File: config.mk
export PLATFORM = ihp-sg13g2
export DESIGN_NAME = urng_taus_pair_flat
export DESIGN_NICKNAME = d
export VERILOG_FILES = /design/src/rtl/urng_taus_pair_if.sv /design/src/rtl/urng_taus_pair.sv /design/src/flat_wrapper.sv
export SDC_FILE = /design/constraint.sdc
export NUM_CORES = 1
export LEC_CHECK = 0
export BUFFER_PORTS_ARGS = -buffer_cell sg13g2_buf_2
export CORE_MARGIN = 20
export CORE_UTILIZATION = 39
export DETAILED_ROUTE_END_ITERATION = 6
export GPL_ROUTABILITY_DRIVEN = 0
export PLACE_DENSITY = 0.59
export SYNTH_ARGS = -nofsm -noshare
export SYNTH_HDL_FRONTEND = slang
export SYNTH_SLANG_ARGS = --single-unit
export TNS_END_PERCENT = 30
File: constraint.sdc
create_clock -name clk -period 10.6 [get_ports clk]
set_input_delay 1.06 -clock clk [delete_from_list [all_inputs] [get_ports clk]]
set_output_delay 1.06 -clock clk [all_outputs]
set_load 0.01 [all_outputs]
File: src/rtl/urng_taus_pair_if.sv
// Bundle of seed-load handshake and output stream signals for urng_taus_pair.
//
// Signals (direction as seen by the generator block):
//   en_i          in   1   advance both generators while running
//   seedData_i    in   32  seed word
//   seedValid_i   in   1   seedData_i holds a word to transfer
//   seedReady_o   out  1   block accepts a seed word this cycle
//   a_o           out  32  generator A output word
//   b_o           out  32  generator B output word
//   oValid_o      out  1   a_o/b_o hold a fresh word this cycle
//   seeded_o      out  1   generators hold a seeded state and are running
//   sampleCnt_o   out  32  number of valid output pairs since the last reseed
//
// Modports: master drives seeds and enable, slave is the generator block.

interface urng_taus_pair_if;

   logic        en_i;
   logic [31:0] seedData_i;
   logic        seedValid_i;
   logic        seedReady_o;
   logic [31:0] a_o;
   logic [31:0] b_o;
   logic        oValid_o;
   logic        seeded_o;
   logic [31:0] sampleCnt_o;

   modport master (
      output en_i, seedData_i, seedValid_i,
      input  seedReady_o, a_o, b_o, oValid_o, seeded_o, sampleCnt_o
   );

   modport slave (
      input  en_i, seedData_i, seedValid_i,
      output seedReady_o, a_o, b_o, oValid_o, seeded_o, sampleCnt_o
   );

endinterface

File: src/rtl/urng_taus_pair.sv
// Pair of independent taus88 (three-component combined Tausworthe) uniform
// generators, A and B, stepped in lockstep. Each enabled cycle in RUN yields
// one fresh 32-bit word per generator, intended to feed the a/b inputs of
// the Box-Muller AWGN core.
//
// Ports:
//   clk   in  1   rising-edge clock
//   rst   in  1   asynchronous, active-high reset
//   bus   urng_taus_pair_if.slave
//         en_i, seedData_i, seedValid_i in; seedReady_o, a_o, b_o,
//         oValid_o, seeded_o, sampleCnt_o out
//
// Parameters:
//   WARMUP_CYCLES  state advances discarded after seeding (0 = go straight to RUN)
//   DEF_S0/1/2     substitutes for component seeds below 2 / 8 / 16
//
// Optional feature macro: URNG_SAMPLE_CNT_EN
//   defined   -> sampleCnt_o counts valid output pairs, wraps, clears on reseed
//   undefined -> counter not built, sampleCnt_o tied to zero

module urng_taus_pair #(
   parameter int unsigned WARMUP_CYCLES = 16,
   parameter logic [31:0] DEF_S0        = 32'h0000_3039,
   parameter logic [31:0] DEF_S1        = 32'h0001_E240,
   parameter logic [31:0] DEF_S2        = 32'h0012_D687
) (
   input logic              clk,
   input logic              rst,
   urng_taus_pair_if.slave  bus
);

   typedef enum logic [1:0] {
      UNSEEDED = 2'd0,
      LOAD     = 2'd1,
      WARMUP   = 2'd2,
      RUN      = 2'd3
   } state_t;

   state_t      state_q;
   logic [2:0]  loadIdx_q;
   logic [31:0] warmCnt_q;
   logic [31:0] comp_q [6];
   logic [31:0] a_q;
   logic [31:0] b_q;
   logic        oValid_q;
   logic        seeded_q;

   logic [31:0] nextComp [6];
   logic [31:0] nextA;
   logic [31:0] nextB;
   logic        seedReady;
   logic        xfer;
   logic        loadEntry;
   logic        runAdvance;
   logic [2:0]  storeIdx;
   logic [31:0] legalWord;

   // The three Tausworthe component recurrences. Shifts are logical and
   // anything pushed past bit 31 is simply dropped.
   function automatic logic [31:0] stepS0(input logic [31:0] s);
      logic [31:0] t;
      t = ((s << 13) ^ s) >> 19;
      return ((s & 32'hFFFF_FFFE) << 12) ^ t;
   endfunction

   function automatic logic [31:0] stepS1(input logic [31:0] s);
      logic [31:0] t;
      t = ((s << 2) ^ s) >> 25;
      return ((s & 32'hFFFF_FFF8) << 4) ^ t;
   endfunction

   function automatic logic [31:0] stepS2(input logic [31:0] s);
      logic [31:0] t;
      t = ((s << 3) ^ s) >> 11;
      return ((s & 32'hFFFF_FFF0) << 17) ^ t;
   endfunction

   // Next state of both generators, always computed so that an advance is
   // just a register load. Slots 0..2 belong to A, 3..5 to B; the output
   // word is taken from the updated state so a/b are fresh on the same edge.
   always_comb begin
      nextComp[0] = stepS0(comp_q[0]);
      nextComp[1] = stepS1(comp_q[1]);
      nextComp[2] = stepS2(comp_q[2]);
      nextComp[3] = stepS0(comp_q[3]);
      nextComp[4] = stepS1(comp_q[4]);
      nextComp[5] = stepS2(comp_q[5]);
      nextA       = nextComp[0] ^ nextComp[1] ^ nextComp[2];
      nextB       = nextComp[3] ^ nextComp[4] ^ nextComp[5];
   end

   // Handshake decode. Seeds are refused only while warming up. A transfer
   // outside LOAD always starts a fresh load at slot 0, which is also what
   // lets a running block be reseeded. A RUN cycle with a transfer is spent
   // on the reseed rather than producing a word.
   always_comb begin
      seedReady  = (state_q != WARMUP);
      xfer       = bus.seedValid_i && seedReady;
      loadEntry  = xfer && ((state_q == UNSEEDED) || (state_q == RUN));
      runAdvance = (state_q == RUN) && !xfer && bus.en_i;
      storeIdx   = (state_q == LOAD) ? loadIdx_q : 3'd0;
   end

   // A component seed below its minimum would let that component collapse
   // into the all-zero lock-up state, so such words are swapped for the
   // default seed of the slot they are landing in.
   always_comb begin
      legalWord = bus.seedData_i;
      case (storeIdx)
         3'd0, 3'd3: if (bus.seedData_i < 32'd2)  legalWord = DEF_S0;
         3'd1, 3'd4: if (bus.seedData_i < 32'd8)  legalWord = DEF_S1;
         3'd2, 3'd5: if (bus.seedData_i < 32'd16) legalWord = DEF_S2;
         default:    legalWord = bus.seedData_i;
      endcase
   end

   // Control FSM together with the generator state and the registered
   // outputs. LOAD tolerates gaps in seedValid, simply holding its slot
   // index. WARMUP advances every cycle without regard to en and throws the
   // words away. In RUN, a/b and oValid are loaded on the same edge as the
   // state advance; a/b are left alone otherwise so they hold across en=0
   // cycles and across a reseed.
   always_ff @(posedge clk or posedge rst) begin
      if (rst) begin
         state_q   <= UNSEEDED;
         loadIdx_q <= 3'd0;
         warmCnt_q <= 32'd0;
         for (int i = 0; i < 6; i++) begin
            comp_q[i] <= 32'd0;
         end
         a_q       <= 32'd0;
         b_q       <= 32'd0;
         oValid_q  <= 1'b0;
         seeded_q  <= 1'b0;
      end else begin
         oValid_q <= 1'b0;
         if (loadEntry) begin
            comp_q[0] <= legalWord;
            loadIdx_q <= 3'd1;
            state_q   <= LOAD;
            seeded_q  <= 1'b0;
         end else begin
            case (state_q)
               LOAD: begin
                  if (xfer) begin
                     comp_q[storeIdx] <= legalWord;
                     if (loadIdx_q == 3'd5) begin
                        loadIdx_q <= 3'd0;
                        if (WARMUP_CYCLES == 0) begin
                           state_q  <= RUN;
                           seeded_q <= 1'b1;
                        end else begin
                           state_q   <= WARMUP;
                           warmCnt_q <= 32'(WARMUP_CYCLES);
                        end
                     end else begin
                        loadIdx_q <= loadIdx_q + 3'd1;
                     end
                  end
               end
               WARMUP: begin
                  for (int i = 0; i < 6; i++) begin
                     comp_q[i] <= nextComp[i];
                  end
                  if (warmCnt_q <= 32'd1) begin
                     warmCnt_q <= 32'd0;
                     state_q   <= RUN;
                     seeded_q  <= 1'b1;
                  end else begin
                     warmCnt_q <= warmCnt_q - 32'd1;
                  end
               end
               RUN: begin
                  if (runAdvance) begin
                     for (int i = 0; i < 6; i++) begin
                        comp_q[i] <= nextComp[i];
                     end
                     a_q      <= nextA;
                     b_q      <= nextB;
                     oValid_q <= 1'b1;
                  end
               end
               default: begin
                  state_q <= state_q;
               end
            endcase
         end
      end
   end

   assign bus.seedReady_o = seedReady;
   assign bus.a_o         = a_q;
   assign bus.b_o         = b_q;
   assign bus.oValid_o    = oValid_q;
   assign bus.seeded_o    = seeded_q;

`ifdef URNG_SAMPLE_CNT_EN
   logic [31:0] sampleCnt_q;

   // Valid-pair counter. It steps on exactly the edges that raise oValid,
   // so after each such edge it equals the number of pairs delivered since
   // the last load began. Wrap-around at the top is intentional.
   always_ff @(posedge clk or posedge rst) begin
      if (rst) begin
         sampleCnt_q <= 32'd0;
      end else if (loadEntry) begin
         sampleCnt_q <= 32'd0;
      end else if (runAdvance) begin
         sampleCnt_q <= sampleCnt_q + 32'd1;
      end
   end

   assign bus.sampleCnt_o = sampleCnt_q;
`else
   assign bus.sampleCnt_o = 32'd0;
`endif

endmodule

File: src/flat_wrapper.sv
// flat-port wrapper written by rule: the top's interface ports become plain ports
module urng_taus_pair_flat 
#(
   parameter int unsigned WARMUP_CYCLES = 16,
   parameter logic [31:0] DEF_S0        = 32'h0000_3039,
   parameter logic [31:0] DEF_S1        = 32'h0001_E240,
   parameter logic [31:0] DEF_S2        = 32'h0012_D687
)
  (clk, rst, bus_en_i, bus_seedData_i, bus_seedValid_i, bus_seedReady_o, bus_a_o, bus_b_o, bus_oValid_o, bus_seeded_o, bus_sampleCnt_o);
  urng_taus_pair_if bus_i ();
  input logic clk;
  input logic rst;
  input wire logic [$bits(bus_i.en_i)-1:0] bus_en_i;
  input wire logic [$bits(bus_i.seedData_i)-1:0] bus_seedData_i;
  input wire logic [$bits(bus_i.seedValid_i)-1:0] bus_seedValid_i;
  output wire logic [$bits(bus_i.seedReady_o)-1:0] bus_seedReady_o;
  output wire logic [$bits(bus_i.a_o)-1:0] bus_a_o;
  output wire logic [$bits(bus_i.b_o)-1:0] bus_b_o;
  output wire logic [$bits(bus_i.oValid_o)-1:0] bus_oValid_o;
  output wire logic [$bits(bus_i.seeded_o)-1:0] bus_seeded_o;
  output wire logic [$bits(bus_i.sampleCnt_o)-1:0] bus_sampleCnt_o;
  assign bus_i.en_i = bus_en_i;
  assign bus_i.seedData_i = bus_seedData_i;
  assign bus_i.seedValid_i = bus_seedValid_i;
  assign bus_seedReady_o = bus_i.seedReady_o;
  assign bus_a_o = bus_i.a_o;
  assign bus_b_o = bus_i.b_o;
  assign bus_oValid_o = bus_i.oValid_o;
  assign bus_seeded_o = bus_i.seeded_o;
  assign bus_sampleCnt_o = bus_i.sampleCnt_o;
  urng_taus_pair #(.WARMUP_CYCLES(WARMUP_CYCLES), .DEF_S0(DEF_S0), .DEF_S1(DEF_S1), .DEF_S2(DEF_S2)) u_core (.clk(clk), .rst(rst), .bus(bus_i));
endmodule
# Word-level counts from Yosys, hierarchy flattened
# Cells that the tools add are included.
# op_classes
order_cmp,6
mux,31
add_sub_neg,2
bitwise_logic,18
n_eq_ne,17
n_reduce_logical,27
# ops
operator,n
one-hot mux 192 bit (3 select lines),1
2-to-1 mux 192 bit,2
bitwise XOR 32 bit,10
2-to-1 mux 32 bit,8
bitwise mux 192 bit,1
demux 32 bit (select 3 bit),1
one-hot mux 32 bit (3 select lines),1
one-hot mux 32 bit (2 select lines),1
bitwise XOR 32 x 13 -> 32 bit,2
bitwise XOR 32 x 21 -> 32 bit,2
bitwise XOR 32 x 7 -> 32 bit,2
<= comparator 32 x 1 -> 1 bit (second input constant),1
less-than comparator 32 x 2 -> 1 bit (second input constant),1
less-than comparator 32 x 4 -> 1 bit (second input constant),1
less-than comparator 32 x 5 -> 1 bit (second input constant),1
subtractor 32 x 1 -> 32 bit (second input constant),1
2-to-1 mux 3 bit,5
AND reduction 4 bit,3
nonzero test 2 bit,5
equality test 3 bit (second input constant),3
inequality test 3 x 1 -> 1 bit (second input constant),3
2-to-1 mux 2 bit,4
equality test 3 x 2 -> 1 bit (second input constant),2
2-to-1 mux 1 bit,6
22 further kinds,34
# totals
regBits,295

# Logic depth before layout (Yosys ltp)
# Gate-level depths: netlist of the first run.
# logic_depth
word_depth,11
ltp_mapped,10
mapped_depth_nobuf,7

# Least setup slack after synthesis of the first run
# OpenSTA, ideal clock, no wires.
# synth_path
path_kind,input to register
from,in bus_seedData_i[26]
to,reg u_core.comp_q[144] in the netlist's numbering
slack_ns,8.465
arrival_ns,2.008
setup_time_ns,0.128
path_buffers,2
cell_stages,7
cell_sequence,buf_1 > nor4_1 > nand4_1 > buf_4 > nor4_2 > nor3_1 > o21ai_1
# synth_between
elab_chain_cells,6
elab_cells_between_ends,10
# synth_rtl
element,line_no,text
"start, declared",flat_wrapper.sv:14,input wire logic [$bits(bus_i.seedData_i)-1:0] bus_seedData_i;
less-than comparator 32 x 5 -> 1 bit (tied with other cells),urng_taus_pair.sv:112,"3'd2, 3'd5: if (bus.seedData_i < 32'd16) legalWord = DEF_S2;"
"2-to-1 mux 32 bit, on equally long branches","urng_taus_pair.sv:112, urng_taus_pair.sv:110, urng_taus_pair.sv:111",
one-hot mux 32 bit (3 select lines) (*),urng_taus_pair.sv:109,case (storeIdx)
bitwise mux 192 bit (*),urng_taus_pair.sv:146,comp_q[storeIdx] <= legalWord;
2-to-1 mux 192 bit (*),urng_taus_pair.sv:145,if (xfer) begin
one-hot mux 192 bit (3 select lines) (*),urng_taus_pair.sv:143,case (state_q)
"end signal, assigned by index",urng_taus_pair.sv:146,
"end signal, assigned by index",urng_taus_pair.sv:163,comp_q[i] <= nextComp[i];
"end signal, assigned by index",urng_taus_pair.sv:176,comp_q[i] <= nextComp[i];
"end, declared",urng_taus_pair.sv:42,logic [31:0] comp_q [6];
# Mark *: on every way between the ends. The rest lies on a longest branch, timed or not. The select of a mux whose other input is x is not followed.
# A chain may end at the register's enable or synchronous reset.

# Worst setup path after layout of the first run
# layout_path
from,in bus_en_i
to,reg u_core.comp_q[191] in the netlist's numbering
# layout_between
elab_chain_cells,3
# layout_rtl
element,line_no,text
"start, declared",flat_wrapper.sv:13,input wire logic [$bits(bus_i.en_i)-1:0] bus_en_i;
logical AND 1 bit,urng_taus_pair.sv:100,runAdvance = (state_q == RUN) && !xfer && bus.en_i;
inequality test 3 x 1 -> 1 bit (no source line),--,
AND reduction 3 bit (no source line),--,
# Every way passes these cells.

==> metrics.md, run 1 <==
| Metric | Value |
|---|---|
| Outcome | finished clean |
| Well Taps | 0 |
| DP Wirelength | 53.7 mm |
| Die Y | 307 µm |
| Setup Skew | 15.0 ps |
| Seq pwr share | 47.4% |
| Vias | 13000 |
| Diodes inserted | 0 |
| Leakage power total | 2.60 µW |
| Sw frac | 32.7% |
| Delay-heaviest family, CP | buffers and inverters |
| RSZ-0062 raised after global routing | no |
| DP Cell Count | 1786 |
| Area leader, netlist | dfrbpq_1 |
| CP startpoint kind | input port |
| Top cells by count, synth | dfrbpq_1 (279), o21ai_1 (251), nand2_1 (183) |
| Clock share of power | 19.0% |
| Synth cell types | 34 |
| Largest net degree at the start of global routing | 9 |
| Vias in the first global route | 13000 |
| Metal3 routed WL | 33.3 mm |
| First-pass GRT wire length | 101 mm |
| Max stage delay on crit path | 410 ps |
| Starting density of the core | 40.0% |
| Internal power | 3310 µW |
| Worst skew pair latency | 310 ps |
| Final hold vios | 0 |
| CP most frequent cell | buf_1 |
| Top FF cell, synth | dfrbpq_1 |
| Worst Path Max Fanout | 8 |
| Row count | 69 |
| Rel. slew slack | 76.1% |
| Layout area overhead | 9.60% |
| Die Width | 307 µm |
| Worst R2R Setup Slack | 8020 ps |
| Top-count cell post-synth | dfrbpq_1 |
| Crit path buf inv count | 10 |
| Minimum clock period | 2950 ps |
| Die footprint | 94200 µm² |
| Nets | 1868 |
| DRC Markers | 0 |
| Reg clk slew, reported paths | 20 ps |
| Hold-fix buffers at CTS | 0 |
| Setup-failing EPs final | 0 |
| Maxcap violations | 0 |
| Worst Path Class, Setup | input port to flop |
| Sequential area share after synthesis | 49.2% |
| Initial DRT Pass Iterations | 5 |
| Wire length on Metal2 | 33.1 mm |
| Maximum VDD drop | 4.20 mV |
| Hold Path Class | flop to flop |
| CTS resizes | 0 |
| CTS max path bufs | 3 |
| Overall routed net length | 69.2 mm |
| DR WL Metal4 | 2.68 mm |
| CTS root buf | buf_8 |
| H-Tree Depth | 3 |
| Port buffer count | 101 |
| DR iter-0 viols | 811 |
| Crit-path cells | buf_2 -> inv_1 -> a221oi_1 -> buf_1 -> buf_1 -> buf_1 -> buf_1 -> buf_1 -> buf_1 -> buf_1 -> buf_1 -> nor2_1 -> a21oi_1 |
| Crit path arrival time | 3130 ps |
| Period utilization | 27.9% |
| Synth top area cells | dfrbpq_1 (49%), o21ai_1 (8.2%), a22oi_1 (6.1%) |
| Combinational share of power | 33.6% |
| # IOs | 135 |
| Req. time, crit path | 10780 ps |
| Top-area cell type share of the netlist area | 49.2% |
| Psw | 1610 µW |
| Setup TNS Final | 0 ps |
| Final cell count without fillers | 1836 |
| Global Route Usage Sum | 9.43% |
| Max-fanout violation count | 0 |
| Area of the mapped netlist | 27800 µm² |
| Remaining Overflow, GRT | 0 |
| Clock Sinks | 279 |
| CTS tree | built |
| Post-CTS Setup Bufs | 0 |
| Fmax | 338 MHz |
| Via/cell ratio | 7.10 |
| CORE AREA | 69500 µm² |
| Yosys warns | 1 |
| Total CTS buffers | 44 |
| Share of layout cells above drive strength 1 | 9.04% |
| Routed Antenna Nets | 0 |
| Seq cells post-synth | 279 |
| PD cells | 162 nW/µm² |
| WL/cell | 37.7 µm |
| Initial antenna violation count | 0 |
| Synthesized area per cell | 16.6 µm² |
| Fin. max-slew vios | 0 |
| Crit path max-delay cell type | a221oi_1 |
| Slew @ Worst Pin | 598 ps |
| Crit. End Element | flop |
| Gate Count Post-Synth | 1669 |
[cell families (layout without fill, tap and decap cells)]
group / after synthesis / in the layout / synth area share (%)
and+or+nand+nor: 476 / 476 / 15.2
AOI/OAI and AO/OA: 466 / 466 / 16.5
DFF: 279 / 279 / 49.2
buffers and inverters: 220 / 356 / 7.03
xor gates and xnor gates: 216 / 216 / 11.3
muxes: 11 / 11 / 0.718
other: 1 / 32 / 0.0261
[worst paths after layout]
kind / start / cells after the start / end
max: bus_en_i / 13 / u_core.comp_q[191]
min: u_core.bus.b_o[15] / 2 / u_core.bus.b_o[15]
max reg2reg: u_core.loadIdx_q[0] / 12 / u_core.comp_q[191]
min reg2reg: u_core.bus.b_o[15] / 2 / u_core.bus.b_o[15]
max in group asynchronous: rst / 10 / u_core.comp_q[154]
min in group asynchronous: rst / 2 / u_core.warmCnt_q[29]
[flip-flops by register name, summed over array words and instances (netlist names)]
register and flops:
u_core.loadIdx_q 3, u_core.bus.oValid_o 1, u_core.bus.b_o 32, u_core.bus.a_o 32
u_core.comp_q 176, u_core.state_q 2, u_core.bus.seeded_o 1, u_core.warmCnt_q 32
[cell type report]
class                           instances  area (µm²)
Timing Repair Buffer                  283        2240
Clock inverter                          1        5.44
Multi-Input combinational cell       1169       12200
Inverter                               23         125
Fill cell                            4189       39000
Clock buffer                           49        2030
Tie cell                               32         232
Sequential cell                       279       13700
[routing by layer]
layer / part of all wire [%] / GRT usage, %
Metal3: 48 / 16.2
Metal2: 48 / 21.8
Metal4: 3.9 / 0.168
Metal5: 0.064 / 0
[per-stage QoR]
stage | power [µW] | setup WS [ps] | area [µm²] | hold slack, ps | utilization (%)
floorplan | 3450 | 4620 | 28000 | 258 | -
global placement | 3960 | 7390 | 28400 | 272 | 40.9
detailed placement | 3980 | 7370 | 28400 | 271 | 40.9
CTS | 4920 | 7710 | 30500 | 279 | 43.8
global route | 5170 | 7480 | 30500 | 294 | 43.8
finish | 4930 | 7650 | 30500 | 279 | 43.8
[worst min-delay path: stages, from the launching register on]
cell and delay, ps:
dfrbpq_1 170, nand2_1 40, o21ai_1 40
[cell usage in the layout, fill, tap and decap left out, types with 5 or more instances in the layout]
master and n:
nor2b_1 16, nand3_1 48, nand4_1 14, buf_1 182, buf_2 101, nand2_1 183
a21oi_1 43, xor2_1 103, mux2_1 11, and2_1 36, nor2_1 53, nor4_2 10
nand2b_1 44, nor3_1 16, tielo 32, o21ai_1 251, inv_1 24, dfrbpq_1 279
nor3_2 5, buf_8 9, a22oi_1 157, buf_16 40, or2_1 6, nand3b_1 15
a221oi_1 13, xnor2_1 113, nor4_1 13, and3_1 6
[power by group through the flow]
stage | sequential [µW] | clock [µW] | combinational (µW)
after floorplan | 2270 | 0 | 1180
after global placement | 2340 | 0 | 1620
after detailed placement | 2340 | 0 | 1640
after CTS | 2330 | 938 | 1650
after global routing | 2370 | 977 | 1820
final | 2340 | 936 | 1660
(Power assumes the default switching activity.)
==> run 2, diff against run 1 <==
==> constraint.sdc (replaced) <==
create_clock -name clk -period 3 [get_ports clk]
set_input_delay 0.3 -clock clk [delete_from_list [all_inputs] [get_ports clk]]
set_output_delay 0.3 -clock clk [all_outputs]
set_load 0.01 [all_outputs]
==> run 2 against run 1 <==
  * Power rose to 3.5 times the previous value
  * Clock skew fell by 8.1 ps
  * Routed wire length up 0.69%
  * Utilization is 0.13 points higher
  * Cell count rose by 0.60%
  * Clock-buffer cell count is the same
  * Largest cell class unchanged
  * Critical path depth shrank 4
  * Combinational power grew to 3.5 times the previous value
  * Critical endpoint is now bus_seedReady_o
  * Via count down 1.1%
  * Critical path type is now flop to output pin
==> metrics.md, run 2 (synthesized netlist as in run 1, its figures left out) <==
| Metric | Value |
|---|---|
| Die Y | 307 µm (unchanged) |
| Row count | 69 (unchanged) |
| Clock Sinks | 279 (unchanged) |
| Worst Setup Slack, final | 688 ps (-6960 ps) |
| Initial DRT Pass Iterations | 4 (-1) |
| Leading cell type in the layout, fill and taps excluded | dfrbpq_1 |
| Port buffer count | 101 (unchanged) |
| Worst Path Class, Setup | flop to output pin |
| Nets | 1879 (+0.59%) |
| Initial antenna violation count | 0 (unchanged) |
| DR WL Metal4 | 2.85 mm (+6.5%) |
| Minimum clock period | 2310 ps |
| Layout area overhead | 9.93% |
| Metal3 routed WL | 33.5 mm (+0.54%) |
| Most flops, register | u_core.comp_q |
| Setup TNS Final | 0 ps (unchanged) |
| Crit path buf inv count | 8 (-2) |
| Share of layout cells above drive strength 1 | 9.31% (+0.27 points) |
| Slew @ Worst Pin | 617 ps (+18.6 ps) |
| Total CTS buffers | 44 (unchanged) |
| Overall routed net length | 69.7 mm (+0.69%) |
| Fin. max-slew vios | 0 (unchanged) |
| CORE AREA | 69500 µm² (unchanged) |
| Remaining Overflow, GRT | 0 (unchanged) |
| Cells on Worst Hold Path | 3 (+1) |
| FF-to-FF path depth | 8 (-4) |
| Maxcap violations | 0 (unchanged) |
| Crit path max-delay cell type | nor2_1 |
| Vias | 12900 (-1.1%) |
| Starting density of the core | 40.0% (unchanged) |
| Max FFs per register | 176 (unchanged) |
| Diodes inserted | 0 (unchanged) |
| Hold Path Class | input port to flop |
| DR iter-0 viols | 737 (-9.1%) |
| Setup-failing EPs final | 0 (unchanged) |
| Global Route Usage Sum | 9.46% (+0.032 points) |
| Rel. slew slack | 75.4% (-0.74 points) |
| Largest net degree at the start of global routing | 9 (unchanged) |
| Crit path arrival time | 2010 ps (-1120 ps) |
| CTS max path bufs | 3 (unchanged) |
| H-Tree Depth | 3 (unchanged) |
| Crit-path cells | buf_1 -> buf_1 -> inv_1 -> buf_1 -> nor2_1 -> inv_1 -> buf_1 -> buf_1 -> buf_2 |
| CP startpoint kind | flop |
| Critical path depth | 9 (-4) |
| DRC Markers | 0 (unchanged) |
| CP most frequent cell | buf_1 |
| Outcome | finished clean |
| Hold-fix buffers at CTS | 0 (unchanged) |
| WL/cell | 37.7 µm (about the same) |
| Max-fanout violation count | 0 (unchanged) |
| RSZ-0062 raised after global routing | no |
| Most frequent cells in the layout | dfrbpq_1 (279), o21ai_1 (251), buf_1 (188) |
| Delay-heaviest family, CP | buffers and inverters |
| Total power | 17400 µW (+250%) |
| First-pass GRT wire length | 101 mm (+0.26%) |
| CTS root buf | buf_8 |
| Crit. End Element | output pin |
| Maximum VDD drop | 21.3 mV (+410%) |
| Reg clk slew, reported paths | 30 ps (about the same) |
| Die footprint | 94200 µm² (unchanged) |
| PD cells | 571 nW/µm² (+250%) |
| Setup Slack @ Placement | 909 ps (-6460 ps) |
| Final hold vios | 0 (unchanged) |
| Setup Skew | 6.90 ps (-8.06 ps) |
| Fmax | 432 MHz |
| # IOs | 135 (unchanged) |
| Die Width | 307 µm (unchanged) |
| Well Taps | 0 (unchanged) |
| Vias in the first global route | 13200 (+1.4%) |
| Post-CTS Setup Bufs | 0 (unchanged) |
| Worst skew pair latency | 310 ps (about the same) |
| Leakage power total | 2.60 µW (-0.20%) |
| DP Wirelength | 54.2 mm (+0.89%) |
| Via/cell ratio | 6.98 (-1.6%) |
| Req. time, crit path | 2700 ps (-8080 ps) |
| CTS resizes | 0 (unchanged) |
| Period utilization | 77.1% |
| Wire length on Metal2 | 33.2 mm (+0.21%) |
| CTS tree | built |
| Worst Path Max Fanout | 8 (unchanged) |
| Routed Antenna Nets | 0 (unchanged) |
| Max stage delay on crit path | 280 ps (-130 ps) |
-- run 2: power by group --
group / internal [µW] / switching [µW]
clock: 2150 / 1160
sequential: 7230 / 1010
combinational: 2340 / 3530
total: 11700 / 5710
-- run 2: final timing paths --
kind                                     from                   to  slack [ps]
max                         u_core.state_q[1]      bus_seedReady_o         690
min                         bus_seedData_i[1]    u_core.comp_q[65]         240
max reg2reg                 u_core.state_q[1]   u_core.comp_q[124]         880
min reg2reg                u_core.bus.a_o[25]   u_core.bus.a_o[25]         280
max in group asynchronous                 rst    u_core.bus.b_o[3]        1760
min in group asynchronous                 rst  u_core.bus.oValid_o         440
-- run 2: final cells by class --
type / count / area, µm²
tie: 32 / 232
fill: 4191 / 38900
clock inverter: 1 / 5.44
multi-input combinational: 1169 / 12200
timing repair buffer: 294 / 2330
inverter: 23 / 127
sequential: 279 / 13700
clock buffer: 49 / 2030
-- run 2: routing by layer --
metal | global-route usage [%] | vias to the layer above | share of wire, %
Metal5 | 0 | - | 0.15
Metal4 | 0.445 | 12 | 4.1
Metal3 | 16.4 | 349 | 48
Metal2 | 21.4 | 6238 | 48
Metal1 | - | 6292 | -
-- run 2: worst register-to-register path: cells and delay by family, from the launching register on --
kind | cells | stage delay, ps
buffers and inverters | 3 | 570
AND/OR/NAND/NOR | 3 | 850
AO/OA/AOI/OAI | 2 | 380
flip-flops | 1 | 200
-- run 2: per-stage QoR --
| step | hold WS, ps | instances | util [%] | instance area, µm² |
|---|---|---|---|---|
| after CTS | 225 | 1847 | 44.0 | 30500 |
| after global routing | 224 | 1847 | 44.0 | 30500 |
| after floorplan | 258 | 1700 | - | 28000 |
| final | 239 | 1847 | 44.0 | 30500 |
| after global placement | 271 | 1797 | 41.0 | 28500 |
| after detailed placement | 275 | 1797 | 41.0 | 28500 |
==> run 3, diff against run 2 <==
--- a/config.mk
+++ b/config.mk
@@ -5,12 +5,13 @@
 export SDC_FILE = /design/constraint.sdc
 export NUM_CORES = 1
 export LEC_CHECK = 0
+export ABC_AREA = 1
 export BUFFER_PORTS_ARGS = -buffer_cell sg13g2_buf_2
 export CORE_MARGIN = 20
 export CORE_UTILIZATION = 39
 export DETAILED_ROUTE_END_ITERATION = 6
 export GPL_ROUTABILITY_DRIVEN = 0
-export PLACE_DENSITY = 0.59
+export PLACE_DENSITY = 0.61
 export SYNTH_ARGS = -nofsm -noshare
 export SYNTH_HDL_FRONTEND = slang
 export SYNTH_SLANG_ARGS = --single-unit
==> constraint.sdc (replaced) <==
create_clock -name clk -period 2 [get_ports clk]
set_input_delay 0.2 -clock clk [delete_from_list [all_inputs] [get_ports clk]]
set_output_delay 0.2 -clock clk [all_outputs]
set_load 0.01 [all_outputs]
==> run 3 against run 2 <==
  * Flip-flop and latch count did not move
  * Via count fell by 0.95%
  * Final area rose by 0.53%
  * Clock power rose by 49%
  * Sequential power rose by 53%
  * Sequential share of layout area fell by 0.24 points
  * Clock skew rose by 3.2 ps
  * Die area fell by 0.90%
  * Critical path type is now flop to flop
  * Highest routed layer is now Metal4
==> metrics.md, run 3 <==
| Metric | Value |
|---|---|
| Outcome | finished clean |
| Crit. End Element | flop |
| CTS root buf | buf_8 |
| PD cells | 894 nW/µm² (+57%) |
| Fin. max-slew vios | 0 (unchanged) |
| Crit-path cells | nor2_2 -> buf_1 -> nor2_1 -> a22oi_1 -> nand2b_1 -> buf_2 -> buf_1 -> a21oi_1 -> a22oi_1 |
| Largest net degree at the start of global routing | 9 (unchanged) |
| Initial antenna violation count | 0 (unchanged) |
| Leading cell type in the layout, fill and taps excluded | dfrbpq_1 |
| Slew @ Worst Pin | 731 ps (+114 ps) |
| Fillers | 4152 (-0.93%) |
| Main combinational cell family by area after synthesis | compound AO/OA/AOI/OAI gates |
| Final hold vios | 0 (unchanged) |
| Seq pwr share | 46.0% (-1.3 points) |
| Psw | 9200 µW (+61%) |
| Post-layout util | 44.4% (+0.47 points) |
| Layout area overhead | 11.7% |
| Worst Path Class, Setup | flop to flop |
| Hold-fix buffers at CTS | 0 (unchanged) |
| Port buffer count | 101 (unchanged) |
| CTS max path bufs | 3 (unchanged) |
| Remaining Overflow, GRT | 0 (unchanged) |
| Most flops, register | u_core.comp_q |
| Row count | 69 (unchanged) |
| Final Cell Area | 30700 µm² (+0.53%) |
| Vias in the first global route | 12700 (-3.8%) |
| H-Tree Depth | 3 (unchanged) |
| Top-area cell type share of the netlist area | 49.7% (+0.51 points) |
| Seq cells post-synth | 279 (unchanged) |
| RSZ-0062 raised after global routing | no |
| Setup TNS Final | 0 ps (unchanged) |
| Gate Count Post-Synth | 1738 (+4.1%) |
| Crit path arrival time | 2040 ps (+30 ps) |
| Setup-failing EPs final | 0 (unchanged) |
| Synth cell types | 33 (-2.9%) |
| Area leader, netlist | dfrbpq_1 |
| CP startpoint kind | flop |
| Via/cell ratio | 6.49 (-7.0%) |
| Share of layout cells above drive strength 1 | 11.9% (+2.6 points) |
| Worst Path Max Fanout | 8 (unchanged) |
| Synthesized area per cell | 15.8 µm² (-5.0%) |
| Sw frac | 33.5% (+0.76 points) |
| Max-fanout violation count | 0 (unchanged) |
| Max FFs per register | 176 (unchanged) |
| Rel. slew slack | 70.8% (-4.6 points) |
| Die Width | 306 µm (-0.45%) |
| Area of the mapped netlist | 27500 µm² (-1.0%) |
| Top FF cell, synth | dfrbpq_1 |
| First-pass GRT wire length | 98.6 mm (-2.8%) |
| Reg clk slew, reported paths | 30 ps (about the same) |
| Internal power | 18300 µW (+56%) |
| Most frequent cells in the layout | dfrbpq_1 (279), nand2_1 (236), buf_1 (194) |
| Yosys warns | 1 (unchanged) |
| WL/cell | 34.2 µm (-9.4%) |
| CTS tree | built |
| Vias | 12800 (-0.95%) |
| Top cells by count, synth | dfrbpq_1 (279), nand2_1 (236), a21oi_1 (191) |
| Nets | 1999 (+6.4%) |
| Hold Path Class | input port to asynchronous set/reset pin |
| DR iter-0 viols | 912 (+24%) |
| Maxcap violations | 0 (unchanged) |
| Overall routed net length | 67.2 mm (-3.5%) |
| XOR/XNOR Fraction of Synth Area | 11.5% (+0.22 points) |
| Top-count cell post-synth | dfrbpq_1 |
| Routed Antenna Nets | 0 (unchanged) |
| Combinational share of power | 36.0% (+2.3 points) |
| Die Y | 306 µm (-0.45%) |
| Well Taps | 0 (unchanged) |
| CTS resizes | 0 (unchanged) |
| DRC Markers | 0 (unchanged) |
| Max stage delay on crit path | 320 ps (+40 ps) |
| Area post-placement | 28700 µm² (+0.57%) |
| Clock Sinks | 279 (unchanged) |
| Global Route Usage Sum | 9.27% (-0.18 points) |
| Sequential area share after synthesis | 49.7% (+0.51 points) |
| Die footprint | 93400 µm² (-0.90%) |
| Mux share of post-synthesis cell area | 0% (-0.72 points) |
| Diodes inserted | 0 (unchanged) |
| Crit path buf inv count | 3 (-5) |
| Minimum clock period | 1860 ps |
| Compound-Gate Fraction of Synth Area | 16.3% (-0.18 points) |
| Starting density of the core | 39.8% (-0.20 points) |
| Leakage power total | 2.57 µW (-1.3%) |
| Simple-gate share of the synthesized area | 13.7% (-1.5 points) |
| Clock share of power | 18.0% (-1.0 points) |
| Delay-heaviest family, CP | buffers and inverters |
| Req. time, crit path | 2190 ps (-510 ps) |
| Period utilization | 92.8% |
| # IOs | 135 (unchanged) |
| Initial DRT Pass Iterations | 5 (+1) |
| Post-CTS Setup Bufs | 0 (unchanged) |
| Total CTS buffers | 44 (unchanged) |
| Synth top area cells | dfrbpq_1 (50%), xnor2_1 (9.8%), a21oi_1 (6.3%) |
| DP Wirelength | 53.0 mm (-2.2%) |
| Crit path max-delay cell type | a22oi_1 |
| CORE AREA | 69100 µm² (-0.54%) |
| Setup Skew | 10.1 ps (+3.25 ps) |
| Worst skew pair latency | 320 ps (about the same) |
| Maximum VDD drop | 13.9 mV (-35%) |
| Fmax | 539 MHz |
-- run 3: changes by cell type after synthesis, moves of 50 or more --
| cell | delta |
|---|---|
| nor2_1 | +89 |
| buf_1 | -50 |
| xnor2_1 | +72 |
| xor2_1 | -70 |
| inv_1 | +105 |
| nand2_1 | +53 |
| a21oi_1 | +148 |
| o21ai_1 | -138 |
-- run 3: path summary, 6_finish.rpt --
kind                                      start                   end  slack, ps  cells past startpoint
max                           u_core.state_q[1]     u_core.comp_q[81]        140                      9
min                                         rst  u_core.warmCnt_q[16]        110                      2
max reg2reg                   u_core.state_q[1]     u_core.comp_q[81]        140                      9
min reg2reg                u_core.warmCnt_q[31]  u_core.warmCnt_q[31]        270                      1
max in group asynchronous                   rst    u_core.comp_q[120]       1120                      5
min in group clk             bus_seedData_i[16]    u_core.comp_q[112]        170                      3
-- run 3: logic make-up (layout without fill, tap and decap cells) --
| family | after synthesis | count (layout) |
|---|---|---|
| compound gates | 459 | 459 |
| xor+xnor | 218 | 218 |
| buf+inv | 305 | 503 |
| flops | 279 | 279 |
| other cells | 1 | 32 |
| simple gates | 476 | 476 |
-- run 3: power groups by stage --
stage | Combinational [µW] | Clock [µW] | Sequential, µW
after global routing | 10900 | 5150 | 12800
final | 9890 | 4940 | 12600
after floorplan | 6920 | 0 | 12200
after global placement | 9680 | 0 | 12600
after CTS | 9870 | 4950 | 12600
after detailed placement | 9800 | 0 | 12700
-- run 3: layout make-up --
type / instances / area (µm²) / share of cell area [%]
inverters: 140 / 800 / 2.61
multi-input cells: 1153 / 11400 / 37.2
tie cells: 32 / 232 / 0.756
flip-flops and latches: 279 / 13700 / 44.5
repair buffers: 313 / 2550 / 8.30
clock inverters: 1 / 5.44 / 0.0177
clock buffers: 49 / 2030 / 6.60
-- run 3: routing by layer --
metal	GRT usage, %	wire length, µm
Metal2	22.2	32900
Metal3	15.3	31100
Metal4	0.342	3220
Metal5	0	0
-- run 3: stage by stage --
step | total power, µW | setup slack (ps) | hold slack (ps) | cells
2_1_floorplan | 19100 | 371 | 257 | 1769
3_3_place_gp | 22300 | 215 | 269 | 1917
3_5_place_dp | 22500 | 208 | 267 | 1917
4_1_cts | 27400 | 189 | 86.9 | 1967
5_1_grt | 28900 | 2.77 | 84.7 | 1967
6_report | 27500 | 143 | 112 | 1967
